===== src/rtl/accel_seq_ctrl.sv =====
// Operand/result sequencer for the shared 8-bit byte multiplier.
// Walks every byte lane of the operand words once per job, then waits for the
// multiplier pipeline to drain before flagging completion. The result strobes
// are the operand strobes delayed through a MUL_LAT-deep shift pipeline.
//
// state | meaning
// IDLE  | waiting for an accepted start; done/cycle_cnt/indices hold
// RUN   | issuing one operand select per cycle, 4*NWORDS in total
// DRAIN | operands finished, waiting MUL_LAT cycles for last products
module accel_seq_ctrl #(
  parameter int NWORDS  = 4,
  parameter int MUL_LAT = 1,
  parameter int CNT_W   = 16
) (
  input  logic                                     clk,
  input  logic                                     rst,
  input  logic                                     start,
  input  logic                                     abort,
  output logic                                     busy,
  output logic                                     done,
  output logic [CNT_W-1:0]                         cycle_cnt,
  output logic                                     op_valid,
  output logic [((NWORDS > 1) ? $clog2(NWORDS) : 1)-1:0] op_word,
  output logic [1:0]                               op_byte,
  output logic                                     res_we,
  output logic [((NWORDS > 1) ? $clog2(NWORDS) : 1)-1:0] res_word,
  output logic [1:0]                               res_byte
);

  localparam int WW = (NWORDS > 1) ? $clog2(NWORDS) : 1;
  localparam int DW = (MUL_LAT > 1) ? $clog2(MUL_LAT) : 1;
  localparam logic [WW-1:0] LAST_WORD = WW'(NWORDS - 1);

  typedef enum logic [1:0] {S_IDLE, S_RUN, S_DRAIN} state_t;

  state_t          state, state_nxt;
  logic [DW-1:0]   drain_cnt, drain_cnt_nxt;
  logic            busy_nxt, done_nxt, op_valid_nxt, clr_cnt;
  logic [WW-1:0]   op_word_nxt;
  logic [1:0]      op_byte_nxt;

  logic [MUL_LAT-1:0] vld_pipe;
  logic [WW-1:0]      word_pipe [MUL_LAT];
  logic [1:0]         byte_pipe [MUL_LAT];

  // Next-state and next-output decode; abort overrides everything else.
  always_comb begin
    state_nxt     = state;
    drain_cnt_nxt = drain_cnt;
    busy_nxt      = busy;
    done_nxt      = done;
    op_valid_nxt  = op_valid;
    op_word_nxt   = op_word;
    op_byte_nxt   = op_byte;
    clr_cnt       = 1'b0;
    case (state)
      S_IDLE: begin
        if (start) begin
          state_nxt    = S_RUN;
          busy_nxt     = 1'b1;
          done_nxt     = 1'b0;
          clr_cnt      = 1'b1;
          op_valid_nxt = 1'b1;
          op_word_nxt  = '0;
          op_byte_nxt  = '0;
        end
      end
      S_RUN: begin
        if (op_word == LAST_WORD && op_byte == 2'd3) begin
          state_nxt     = S_DRAIN;
          op_valid_nxt  = 1'b0;
          drain_cnt_nxt = DW'(MUL_LAT - 1);
        end else begin
          op_byte_nxt = op_byte + 2'd1;
          if (op_byte == 2'd3) op_word_nxt = op_word + WW'(1);
        end
      end
      S_DRAIN: begin
        if (drain_cnt == '0) begin
          state_nxt = S_IDLE;
          busy_nxt  = 1'b0;
          done_nxt  = 1'b1;
        end else begin
          drain_cnt_nxt = drain_cnt - DW'(1);
        end
      end
      default: state_nxt = S_IDLE;
    endcase
    if (abort) begin
      state_nxt     = S_IDLE;
      drain_cnt_nxt = drain_cnt;
      busy_nxt      = 1'b0;
      done_nxt      = done;
      op_valid_nxt  = 1'b0;
      op_word_nxt   = op_word;
      op_byte_nxt   = op_byte;
      clr_cnt       = 1'b0;
    end
  end

  // State and registered status/operand outputs.
  always_ff @(posedge clk) begin
    if (rst) begin
      state     <= S_IDLE;
      drain_cnt <= '0;
      busy      <= 1'b0;
      done      <= 1'b0;
      op_valid  <= 1'b0;
      op_word   <= '0;
      op_byte   <= '0;
    end else begin
      state     <= state_nxt;
      drain_cnt <= drain_cnt_nxt;
      busy      <= busy_nxt;
      done      <= done_nxt;
      op_valid  <= op_valid_nxt;
      op_word   <= op_word_nxt;
      op_byte   <= op_byte_nxt;
    end
  end

  // Job cycle counter: counts busy cycles, saturating, cleared on accepted start.
  always_ff @(posedge clk) begin
    if (rst || clr_cnt) cycle_cnt <= '0;
    else if (busy && cycle_cnt != '1) cycle_cnt <= cycle_cnt + CNT_W'(1);
  end

  // Result pipeline mirrors the multiplier latency; abort flushes in-flight lanes.
  always_ff @(posedge clk) begin
    if (rst || abort) begin
      vld_pipe <= '0;
      for (int i = 0; i < MUL_LAT; i++) begin
        word_pipe[i] <= '0;
        byte_pipe[i] <= '0;
      end
    end else begin
      vld_pipe[0]  <= op_valid;
      word_pipe[0] <= op_word;
      byte_pipe[0] <= op_byte;
      for (int i = 1; i < MUL_LAT; i++) begin
        vld_pipe[i]  <= vld_pipe[i-1];
        word_pipe[i] <= word_pipe[i-1];
        byte_pipe[i] <= byte_pipe[i-1];
      end
    end
  end

  assign res_we   = vld_pipe[MUL_LAT-1];
  assign res_word = word_pipe[MUL_LAT-1];
  assign res_byte = byte_pipe[MUL_LAT-1];

endmodule


===== config.mk =====
export PLATFORM = ihp-sg13g2
export DESIGN_NAME = accel_seq_ctrl
export DESIGN_NICKNAME = d
export VERILOG_FILES = /design/src/rtl/accel_seq_ctrl.sv
export SDC_FILE = /design/constraint.sdc
export NUM_CORES = 1
export LEC_CHECK = 0
export ABC_AREA = 1
export BUFFER_PORTS_ARGS = -buffer_cell sg13g2_buf_2
export CORE_UTILIZATION = 49
export CTS_CLUSTER_SIZE = 4
export DETAILED_ROUTE_END_ITERATION = 6
export PLACE_DENSITY = 0.8
export REMOVE_ABC_BUFFERS = 1
export SYNTH_ARGS = -nofsm -noshare
export SYNTH_HDL_FRONTEND = slang
export SYNTH_SLANG_ARGS = --single-unit
export TNS_END_PERCENT = 5

===== constraint.sdc =====
create_clock -name clk -period 1.35 [get_ports clk]
set_input_delay 0.0675 -clock clk [delete_from_list [all_inputs] [get_ports clk]]
set_output_delay 0.0675 -clock clk [all_outputs]
set_load 0.01 [all_outputs]

==> out/summary.md, run 1 <==
The run finished, with violations left. The checks that failed: setup timing. In this design, the stage delay of the slowest critical-path cell is 0.19 ns. Entering global routing, the biggest net connects 9 pins. For the cts-stage hold buffer count, the log shows 0.

The tools report the Metal2 wire length as 2580 µm. Share of final-layout standard cells stronger than drive strength 1: 0.224. The filler cells instantiated in the layout total 277. The power density of the placed cells came out at 513 nW/µm².

The run gives 2650 µm² as the post-synth design cell area. The number of I/O port buffers is 31. After detailed routing, the Metal4 layer carries 63 µm of wire. STA classifies the critical path endpoint as a register. After detailed routing, the number of vias per cell comes to 4.92. The routed wirelength normalized by instance count came out at 17.4 µm. STA classifies the critical path startpoint as a register. Max-fanout violation count: 0.

The worst setup path is of the reg2reg kind. STA puts the critical path data required time at 1.44 ns. After detailed placement, the total cell area comes to 3250 µm². The final design area excluding fillers was 3420 µm². Pin placement for this block handled 32 I/O pins. The cell occurring most often along the worst timing path is sg13g2_nor3_2.

Count of warnings emitted by yosys: 1. The critical path goes through nand2_2 > nor3_2 > nand4_1 > nor3_2 > nand3_1 > nor3_2 > nand3_1 > buf_4 > nand2_2 > nand2_1 > a21oi_1. Final weighted congestion in routability-driven placement: 0.468. The area overhead of the layout relative to synthesis is 29.1%, and the static power due to leakage is 128 nW. The number of hold violations in the final report is 0. Clock-pin slew was measured on the worst setup and hold paths at 0.04 ns.

The logs give 0 for the max-slew violation count and -0.13 ns for the reg-to-reg setup timing slack. The longest clock path from root to sink contains 2 buffers. The clock net in this run drives a total of 30 sinks. The number of detailed-routing iterations run before antenna repair is 4. The logs give 0.925 for the tightest slew margin relative to the limit and 0.22 ns for the clock latency on the worst-skew pair. Counting instances, the worst hold path has a depth of 2. After floorplanning, the core was divided into 19 placement rows. The depth of the worst register-to-register path is 11. CTS built an H-tree with a depth of 3. Setup repair after global routing could not meet its margin everywhere.

The pin slew with the least headroom to its limit is 0.188 ns, and the final period demand of the worst path is 1.48 ns. The post-route clock period utilization was 1.09; the flop and latch count out of synthesis was 30. In this run the mean area of a mapped cell was 15.5 µm². Registers take 1470 µm².

The area of the core was 5240 µm²; the final worst-path setup slack was -0.126 ns. After synthesis, the cell types taking the most area are sg13g2_dfrbpq_1 55%, sg13g2_nand2_1 8.5%, sg13g2_a21oi_1 6.2%. TritonCTS built the clock tree. The library cell occupying the most area in the post-synthesis netlist was sg13g2_dfrbpq_1.

Wire segments on Metal3 add up to 1880 µm in the final route. The root buffer cell chosen for the clock tree is sg13g2_buf_4. By count the netlist is led by 31 x sg13g2_nand2_1, 30 x sg13g2_dfrbpq_1, 22 x sg13g2_inv_1. For this block, the initial DRC count from the detailed router was 57. For this run, design rule violations remaining after detail routing come to 0. The run gives 0 as the number of well-tap cells placed. The arrival time at the worst endpoint came out at 1.56 ns. The run gives 0.506 as the starting density of the core. The run gives 0.0583 as the global-route usage over all layers. Worst min-delay path class: in2reg. The total instance count after detailed placement was 247.

Clock skew on the completed layout was measured at 0.00271 ns. The antenna diode count is 0. Critical path's slowest cell: sg13g2_dfrbpq_1. The routed wire length was 4520 µm; the y dimension of the die was 109 µm. By instance count, the leading cell after synthesis is sg13g2_nand2_1. Synthesis instantiated 20 different standard cells from the library. Across the VDD grid, the largest voltage drop is 5.56 mV. For the number of global-route vias before repair, the log shows 1,302.

The fraction of post-synthesis cell area in the top cell type by area was 0.554; the number of nets still failing antenna checks after routing was 0. Area of combinational cells with multiple inputs: 1010 µm². For the number of buffers created by CTS, the log shows 9.

The overall overflow remaining after global route was 0. The finished layout holds 259 standard cells, fillers aside. The maximum clock frequency is 678 MHz. In the final design database the tool counted 263 nets. The die covers 11,800 µm². The predominant post-synthesis flop cell is sg13g2_dfrbpq_1.

Across the run, the number of max-cap violations was 0. The run gives 0.554 as the sequential area share after synthesis. The cell count after synthesis is 171. From left edge to right edge, the die measures 109 µm. The number of antenna violations at the first check in global routing was 0; the detailed-route via count was 1,275. The first global-routing pass estimated 7480 µm of wire. Along the worst path, the maximum fanout reaches 8. The placed wire-length estimate came out at 3540 µm.

Setup violations remaining at the end of the flow were counted as 16.
timing repair:
item                       CTS  global route
setup buffers                0             1
pin swaps                    0             2
gates cloned                 0             0
gates resized for setup      5             3
setup endpoints to repair   16            16
layout by cell type (no fill, tap or decap):
cell type        synthesis  final
sg13g2_a21oi_2           1      1
sg13g2_nor3_1            8      7
sg13g2_buf_2             0     32
sg13g2_nor3_2            3      4
sg13g2_nand3_1          12     12
sg13g2_buf_1             0     16
sg13g2_nand2_1          31     30
sg13g2_a21oi_1          18     18
sg13g2_nor2b_1           3      3
sg13g2_nand4_1           1      1
sg13g2_nor2_2            0      1
sg13g2_nor2_1           20     19
sg13g2_inv_2             1      3
sg13g2_buf_4             2     12
sg13g2_inv_1            22     22
sg13g2_xnor2_1           4      4
sg13g2_tiehi             1     30
sg13g2_dfrbpq_1         30     28
sg13g2_dfrbpq_2          0      2
sg13g2_nand2b_1          2      2
sg13g2_nand2_2           2      3
sg13g2_and2_1            3      3
sg13g2_o21ai_1           6      6
stage by stage:
| stage | setup TNS [ns] | worst slack, ns | hold slack (ns) | util | total power (W) |
|---|---|---|---|---|---|
| floorplan | -4.66 | -0.372 | 0.120 | - | 0.00129 |
| finish | -1.39 | -0.126 | 0.0236 | 0.653 | 0.00176 |
| global placement | 0 | 0.00558 | 0.244 | 0.620 | 0.00131 |
| CTS | -1.11 | -0.111 | 0.0122 | 0.650 | 0.00177 |
| global route | -4.03 | -0.282 | 0.000920 | 0.653 | 0.00183 |
| detailed placement | -1.33 | -0.119 | 0.243 | 0.620 | 0.00132 |
flip-flops by register name (all words and copies together), names as in the netlist:
register / count
op_byte: 2
busy: 1
op_valid: 1
state: 2
op_word: 2
res_we: 1
done: 1
cycle_cnt: 16
byte_pipe: 2
word_pipe: 2
per-layer routing:
layer / vias up / track usage / share of wire
Metal5: - / 0 / 0
Metal4: 0 / 0 / 0.014
Metal3: 15 / 0.0874 / 0.42
Metal2: 545 / 0.155 / 0.57
Metal1: 715 / - / -
worst max-delay path, delay by kind of cell (launching register included):
| kind | cells | cell delay [ns] |
|---|---|---|
| AOI/OAI and AO/OA | 1 | 0.09 |
| buffers and inverters | 1 | 0.11 |
| DFF | 1 | 0.19 |
| and+or+nand+nor | 9 | 0.95 |
area by class of cell:
cell class	instances	share of cell area
repair buffers	51	0.131
inverters	23	0.0382
clock inverters	2	0.00318
flip-flops and latches	30	0.430
tie cells	30	0.0636
clock buffers	9	0.0382
multi-input cells	114	0.295
worst paths after layout:
kind	start	to
worst max register to register	cycle_cnt[1]	cycle_cnt[11]
worst max-delay path	cycle_cnt[1]	cycle_cnt[11]
worst min-delay path	rst	op_word[0]
worst min register to register	op_valid	res_we
power by group:
| group | switching (W) | internal (W) | total (W) |
|---|---|---|---|
| combinational | 0.0000547 | 0.0000246 | 0.0000794 |
| clock | 0.000205 | 0.000247 | 0.000452 |
| sequential | 0.00000662 | 0.00122 | 0.00123 |
| total | 0.000266 | 0.00149 | 0.00176 |
kinds of logic (layout without fill, tap and decap cells):
kind of cell	Yosys count	after routing	synth area share
simple gates	85	85	0.266
flops	30	30	0.554
buf+inv	26	85	0.0677
compound gates	25	25	0.0876
xor+xnor	4	4	0.0219
other cells	1	30	0.00274
No activity file was read; power rests on OpenSTA's default activity.
==> run 2, diff against run 1 <==
--- a/config.mk
+++ b/config.mk
@@ -8,10 +8,12 @@
 export ABC_AREA = 1
 export BUFFER_PORTS_ARGS = -buffer_cell sg13g2_buf_2
 export CORE_UTILIZATION = 49
+export CTS_CLUSTER_DIAMETER = 200
 export CTS_CLUSTER_SIZE = 4
 export DETAILED_ROUTE_END_ITERATION = 6
 export PLACE_DENSITY = 0.8
 export REMOVE_ABC_BUFFERS = 1
+export SKIP_LAST_GASP = 1
 export SYNTH_ARGS = -nofsm -noshare
 export SYNTH_HDL_FRONTEND = slang
 export SYNTH_SLANG_ARGS = --single-unit
==> out/summary.md, run 2 (synthesis gave the netlist of run 1 again) <==
The run finished, with violations left. The final reports fail on setup timing. The placed wire-length estimate came out at 3540 µm (unchanged). By startpoint and endpoint, the worst setup path is classified as reg2reg.

The power density of the placed cells is 517 nW/µm² (+0.62%), and the number of buffers created by CTS is 9 (unchanged). The tools report the routed wire length as 4520 µm (unchanged). The depth of the worst register-to-register path was 11 (unchanged). In the layout the commonest cells are 31 x sg13g2_nand2_1, 31 x sg13g2_buf_2, 30 x sg13g2_dfrbpq_1, 30 x sg13g2_tiehi, 24 x sg13g2_inv_1. Sort of element at the start of the critical path: a register.

The reg-to-reg setup timing slack is -0.15 ns (-0.02 ns), and the power share of the clock group is 0.258 (about the same). The tools report the max capacitance violation total as 0 (unchanged). The number of hold violations in the final report is 0 (unchanged), and the pin slew with the least headroom to its limit is 0.188 ns (unchanged). The number of flip-flops under the largest register name was 16 (unchanged); the antenna diode count was 0 (unchanged).

The number of detailed-routing iterations run before antenna repair was 4 (unchanged); the cts-stage hold buffer count was 0 (unchanged). The number of antenna violations at the first check in global routing was 0 (unchanged); the post-route setup TNS was -1.86 ns (-0.469 ns). The logs give 19 (unchanged) for the total number of placement rows and 54 (-5.3%) for the starting DRC count in detailed routing.

The static power due to leakage was 129 nW (+1.2%); the final weighted congestion in routability-driven placement was 0.468 (unchanged). Critical path's slowest cell: sg13g2_dfrbpq_1. The area overhead of the layout relative to synthesis was 28.2%.

The die area came out at 11,800 µm² (unchanged). The run gives 0.506 (unchanged) as the starting density of the core. The required time reported for the critical path endpoint was 1.43 ns (about the same); the highest fanout seen on the critical path was 8 (unchanged).

Final period demand of the worst path: 1.50 ns (+0.0197 ns). TritonCTS built the clock tree. The number of global-route vias before repair is 1,303 (+0.077%).

The post-route clock period utilization is 1.11 (+0.0146). The combinational fraction of design power was 0.045 (about the same); the switching share of power was 0.151 (about the same). The tools report the library cell used as clock root buffer as sg13g2_buf_4. The run gives 7490 µm (+0.11%) as the global-route wire length before repair.

The number of cells on the worst hold path works out to 2 (unchanged). The post-cts resize count is 0 (-5), and the number of well-tap cells placed is 0 (unchanged). The instance area at placement came out at 3250 µm² (unchanged).

The logs give 0.697 (about the same) for the sequential fraction of design power and 32 (unchanged) for the number of I/O pins. Sink count of the clock tree: 30 (unchanged). The net switching component of the power is 0.000266 W (about the same), and the clock tree skew after final layout is 0.00284 ns (+0.000137 ns).

The tools report the number of design rule violations left after detail routing as 0 (unchanged). The horizontal extent of the die was 109 µm (unchanged). The overall overflow remaining after global route was 0 (unchanged). Arrival time at the worst endpoint: 1.58 ns (+0.02 ns).

Clock latency on the worst-skew pair: 0.21 ns (about the same). The tools report the largest vdd supply drop as 5.62 mV (+1.0%). The number of I/O port buffers was 31 (unchanged).

Setup repair after global routing could not meet its margin everywhere. The start point of the critical path was cycle_cnt[3]. Final design area excluding fillers: 3400 µm² (-0.69%).

The sum of buffers and inverters on the critical path is 2 (+1), and the tightest slew margin relative to the limit is 0.925 (unchanged). The logs give 0.0582 (-0.0000864) for the global-route usage over all layers and 0.649 (-0.00450) for the core utilization of the finished layout. Total stage count of the critical path: 11 (unchanged).

The worst register-to-register path ends at cycle_cnt[11]. The tools report the area of the core as 5240 µm² (unchanged). The min-delay analysis places its worst path in the category in2reg. The routed wirelength normalized by instance count is 17.4 µm (unchanged).

The maximum buffer depth of the clock tree is 2 (unchanged), and the max-fanout violation count is 0 (unchanged). The number of setup violations in the final report was 16 (unchanged). The kind of cell adding the most delay to the critical path is simple AND/OR/NAND/NOR gates. The clock-pin slew reported for the worst setup and hold paths after clock tree synthesis works out to 0.04 ns (about the same).

The run gives 669 MHz (-1.3%) as the maximum clock frequency. Ranked by flip-flop count, first place goes to cycle_cnt. The highest cell delay on the worst timing path was 0.19 ns (about the same); the max-slew violation count was 0 (unchanged). The via-per-instance ratio was 4.86 (-1.3%); the y dimension of the die was 109 µm (unchanged).

In this design, the critical path's most frequently occurring cell is sg13g2_nor3_2. For the detailed-route via count, the log shows 1,259 (-1.3%). The internal power summed over all cells was 0.00149 W (about the same). Walking the worst path, the cells encountered are inv_1 > nor3_2 > nand4_1 > nor3_2 > nand3_1 > nor3_2 > nand3_1 > buf_4 > nand2_2 > nand2_1 > a21oi_1.

The most critical setup path has its endpoint at cycle_cnt[11]. The tools report the number of nets in the finished design as 263 (unchanged). The worst flop-to-flop path startpoint is cycle_cnt[3].

The share of final-layout standard cells stronger than drive strength 1 is 0.193 (-0.0309), and the H-tree depth is 3 (unchanged). For the final worst-path setup slack, the log shows -0.146 ns (-0.0197 ns). STA classifies the critical path endpoint as a register.

The number of nets still failing antenna checks after routing was 0 (unchanged); the pin count of the biggest net entering global routing was 9 (unchanged).
run 2: cell types whose count changed in the layout (fill, tap and decap cells not counted), moves of 2 or more:
cell	before	now
sg13g2_dfrbpq_1	28	30
sg13g2_inv_2	3	1
sg13g2_dfrbpq_2	2	0
sg13g2_inv_1	22	24
run 2: cell type report:
type | count | area (µm²)
clock inverters | 2 | 10.9
tie cells | 30 | 218
inverters | 23 | 127
multi-input cells | 114 | 996
flip-flops and latches | 30 | 1470
repair buffers | 51 | 448
fillers | 278 | 1840
clock buffers | 9 | 131
run 2: routing by layer:
layer	wire, µm	track usage	up-vias
Metal3	1880	0.0874	8
Metal1	-	-	717
Metal4	38	0	0
Metal2	2600	0.155	534
Metal5	0	0	-
run 2: timing repair:
item / 4_1_cts / 5_1_grt
setup buffers: 0 / 1
pin swaps: 0 / 1
setup endpoints to repair: 16 / 16
endpoints found under the hold margin: 0 / 0
cloned: 0 / 0
run 2: how the worst min path moves through the flow:
stage,startpoint,to
floorplan,rst,op_word[0]
global placement,rst,op_word[0]
detailed placement,rst,op_word[0]
CTS,rst,op_word[0]
global route,rst,op_word[0]
finish,rst,op_word[0]
run 2: power groups by stage:
stage | sequential [W] | clock (W) | combinational (W)
floorplan | 0.00124 | 0 | 0.0000452
global route | 0.00122 | 0.000512 | 0.0000896
CTS | 0.00122 | 0.000469 | 0.0000777
global placement | 0.00124 | 0 | 0.0000763
finish | 0.00122 | 0.000453 | 0.0000788
detailed placement | 0.00124 | 0 | 0.0000772
run 2: through the flow:
stage / power (W) / hold slack (ns) / cells / setup WS, ns
2_1_floorplan: 0.00129 / 0.120 / 197 / -0.372
3_3_place_gp: 0.00131 / 0.244 / 247 / 0.00558
3_5_place_dp: 0.00132 / 0.243 / 247 / -0.119
4_1_cts: 0.00177 / 0.0122 / 258 / -0.140
5_1_grt: 0.00183 / 0.000920 / 259 / -0.338
6_report: 0.00176 / 0.0238 / 259 / -0.146
==> run 3, diff against run 2 <==
--- a/config.mk
+++ b/config.mk
@@ -7,12 +7,13 @@
 export LEC_CHECK = 0
 export ABC_AREA = 1
 export BUFFER_PORTS_ARGS = -buffer_cell sg13g2_buf_2
-export CORE_UTILIZATION = 49
+export CORE_UTILIZATION = 40
 export CTS_CLUSTER_DIAMETER = 200
 export CTS_CLUSTER_SIZE = 4
 export DETAILED_ROUTE_END_ITERATION = 6
-export PLACE_DENSITY = 0.8
+export PLACE_DENSITY = 0.67
 export REMOVE_ABC_BUFFERS = 1
+export SETUP_SLACK_MARGIN = 0.02
 export SKIP_LAST_GASP = 1
 export SYNTH_ARGS = -nofsm -noshare
 export SYNTH_HDL_FRONTEND = slang
==> out/summary.md, run 3 (synthesis gave the netlist of run 1 again) <==
The run finished, with violations left. The checks that failed: setup timing. The overall overflow remaining after global route was 0 (unchanged). The starting density of the core is 0.412 (-0.0943). The power density of the placed cells is 515 nW/µm² (-0.26%). The highest cell delay on the worst timing path is 0.19 ns (about the same). The arrival time at the worst endpoint came out at 1.53 ns (-0.05 ns).

The final worst-path setup slack was -0.0840 ns (+0.0617 ns); the total Metal3 wirelength after detailed routing was 1930 µm (+2.5%). The kind of cell adding the most delay to the critical path was simple AND/OR/NAND/NOR gates. Sort of element at the start of the critical path: a register.

Setup repair after global routing could not meet its margin everywhere. For the final design area excluding fillers, the log shows 3410 µm² (+0.43%). In the layout the commonest cells are 32 x sg13g2_buf_2, 31 x sg13g2_nand2_1, 30 x sg13g2_dfrbpq_1, 30 x sg13g2_tiehi, 24 x sg13g2_inv_1. The y dimension of the die was 116 µm (+7.2%). Sum of buffers and inverters on the critical path: 2 (unchanged).

The number of I/O pins came out at 32 (unchanged). For the register area, the log shows 1470 µm² (unchanged). For the total number of placement rows, the log shows 21 (+2). The number of hold violations in the final report was 0 (unchanged).

The required time reported for the critical path endpoint is 1.44 ns (about the same), and the final period demand of the worst path is 1.43 ns (-0.0617 ns). The tree is rooted in a sg13g2_buf_4. The number of antenna violations at the first check in global routing was 0 (unchanged); the number of detailed-routing iterations run before antenna repair was 4 (unchanged). The tools report the area of combinational cells with multiple inputs as 1000 µm² (+0.36%).

Post-route clock period utilization: 1.06 (-0.0457). The final weighted congestion in routability-driven placement is 0.480 (+2.5%), and the pin slew with the least headroom to its limit is 0.188 ns (-0.000502 ns). The run gives 0.0989 ns (+0.0751 ns) as the tightest hold margin. Instance area at placement: 3250 µm² (-0.17%). TritonCTS built the clock tree. The maximum clock frequency was 697 MHz (+4.3%). The worst min-delay path class is in2reg. The number of flip-flops under the largest register name was 16 (unchanged); the max capacitance violation total was 0 (unchanged).

The critical path in this run is classified as reg2reg. The static power due to leakage is 199 nW (+54%). Counting stages on the worst path, the most repeated cell is sg13g2_nor3_2.

For the routed length on Metal4, the log shows 80 µm (+110%). The logs give 13,600 µm² (+15%) for the die area and 0.22 ns (about the same) for the clock latency on the worst-skew pair. The number of well-tap cells placed is 0 (unchanged), and the share of final-layout standard cells stronger than drive strength 1 is 0.201 (+0.00772). The antenna diode count is 0 (unchanged), and the final standard cell count with taps included and fillers excluded is 259 (unchanged). The number of nets in the finished design is 263 (unchanged), and the number of fillers in the final layout is 386 (+39%). The largest vdd supply drop came out at 7.40 mV (+32%). The commonest non-fill, non-tap cell in the layout was sg13g2_buf_2.

The global-route wire length before repair is 7600 µm (+1.5%), and the overall power consumption is 0.00176 W (+0.16%). The run gives 0.925 (about the same) as the tightest slew margin relative to the limit. The via-per-instance ratio is 4.81 (-0.95%), and the max-fanout violation count is 0 (unchanged). The highest fanout seen on the critical path came out at 5 (-3). Traced cell by cell, the critical path runs through nand2_2 > nor3_2 > nand4_1 > nor3_2 > nand3_1 > nor3_2 > nand3_1 > buf_4 > buf_4 > nand2_1 > nand2_1 > a21oi_1. The top register by number of flip-flops is cycle_cnt.

The clock-pin slew reported for the worst setup and hold paths after clock tree synthesis came out at 0.04 ns (about the same). The largest individual stage delay along the critical path comes from the cell sg13g2_dfrbpq_1. For the number of global-route vias before repair, the log shows 1,257 (-3.5%).

The run gives 2 (unchanged) as the maximum buffer depth of the clock tree. The H-tree depth is 3 (unchanged). The clock tree skew after final layout was 0.00425 ns (+0.00140 ns). The horizontal extent of the die was 116 µm (+7.2%); the number of design rule violations left after detail routing was 0 (unchanged). The max-slew violation count is 0 (unchanged), and the routed wirelength normalized by instance count is 17.8 µm (+2.3%). The global-route usage over all layers is 0.0523 (-0.00598), and the number of I/O port buffers is 31 (unchanged). The logs give 75 (+39%) for the starting DRC count in detailed routing and 9 (unchanged) for the number of buffers created by CTS. The placed wire-length estimate is 3640 µm (+3.1%), and the total instance count after detailed placement is 246 (-0.40%). The area of the core is 6440 µm² (+23%), and the pin count of the biggest net entering global routing is 9 (unchanged).

The run gives 2610 µm (+0.50%) as the Metal2 wire length. The logs give 1,247 (-0.95%) for the detailed-route via count and 16 (unchanged) for the number of setup violations in the final report. The logs give 30 (unchanged) for the sink count of the clock tree and 4620 µm (+2.3%) for the routed wire length. The area overhead of the layout relative to synthesis was 28.7%; the number of nets still failing antenna checks after routing was 0 (unchanged).

The worst setup path is captured at a register.
run 3: through the flow:
step / util / setup TNS (ns) / setup WS, ns
3_5_place_dp: 0.504 / -0.649 / -0.0599
3_3_place_gp: 0.504 / 0 / 0.00985
5_1_grt: 0.530 / -3.10 / -0.218
2_1_floorplan: - / -4.66 / -0.372
4_1_cts: 0.526 / -1.07 / -0.0836
6_report: 0.530 / -1.02 / -0.0840
run 3: worst register-to-register path: cells and delay by family, from the launching register on:
family | cells | stage delay (ns)
and+or+nand+nor | 9 | 0.86
AOI/OAI and AO/OA | 1 | 0.07
DFF | 1 | 0.19
buffers and inverters | 2 | 0.18
run 3: layout make-up:
| class | count | share of cell area |
|---|---|---|
| multi-input cells | 114 | 0.293 |
| flip-flops and latches | 30 | 0.430 |
| clock buffers | 9 | 0.0383 |
| inverters | 23 | 0.0372 |
| repair buffers | 51 | 0.134 |
| tie cells | 30 | 0.0638 |
| clock inverters | 2 | 0.00319 |
run 3: power by group:
group,internal (W),switching [W]
clock,0.000247,0.000207
combinational,0.0000260,0.0000540
sequential,0.00122,0.00000601
total,0.00149,0.000267
run 3: repair_timing:
item	CTS	global route
endpoints found under the setup margin	16	16
hold buffers	0	1
gates resized for setup	0	1
endpoints found under the hold margin	0	1
setup buffers	0	1
pin swaps	0	1
cloned	0	0
run 3: worst paths after layout:
path | from | to | slack [ns] | cells past startpoint
worst max-delay path | cycle_cnt[1] | cycle_cnt[5] | -0.08 | 12
worst min-delay path | abort | done | 0.1 | 3
worst max register to register | cycle_cnt[1] | cycle_cnt[5] | -0.08 | 12
worst min register to register | op_valid | res_we | 0.29 | 1
run 3: routing by layer:
metal | share of wire | GRT usage | vias to the layer above
Metal3 | 0.42 | 0.0788 | 18
Metal2 | 0.57 | 0.138 | 508
Metal5 | 0 | 0 | -
Metal4 | 0.017 | 0 | 0
Metal1 | - | - | 721
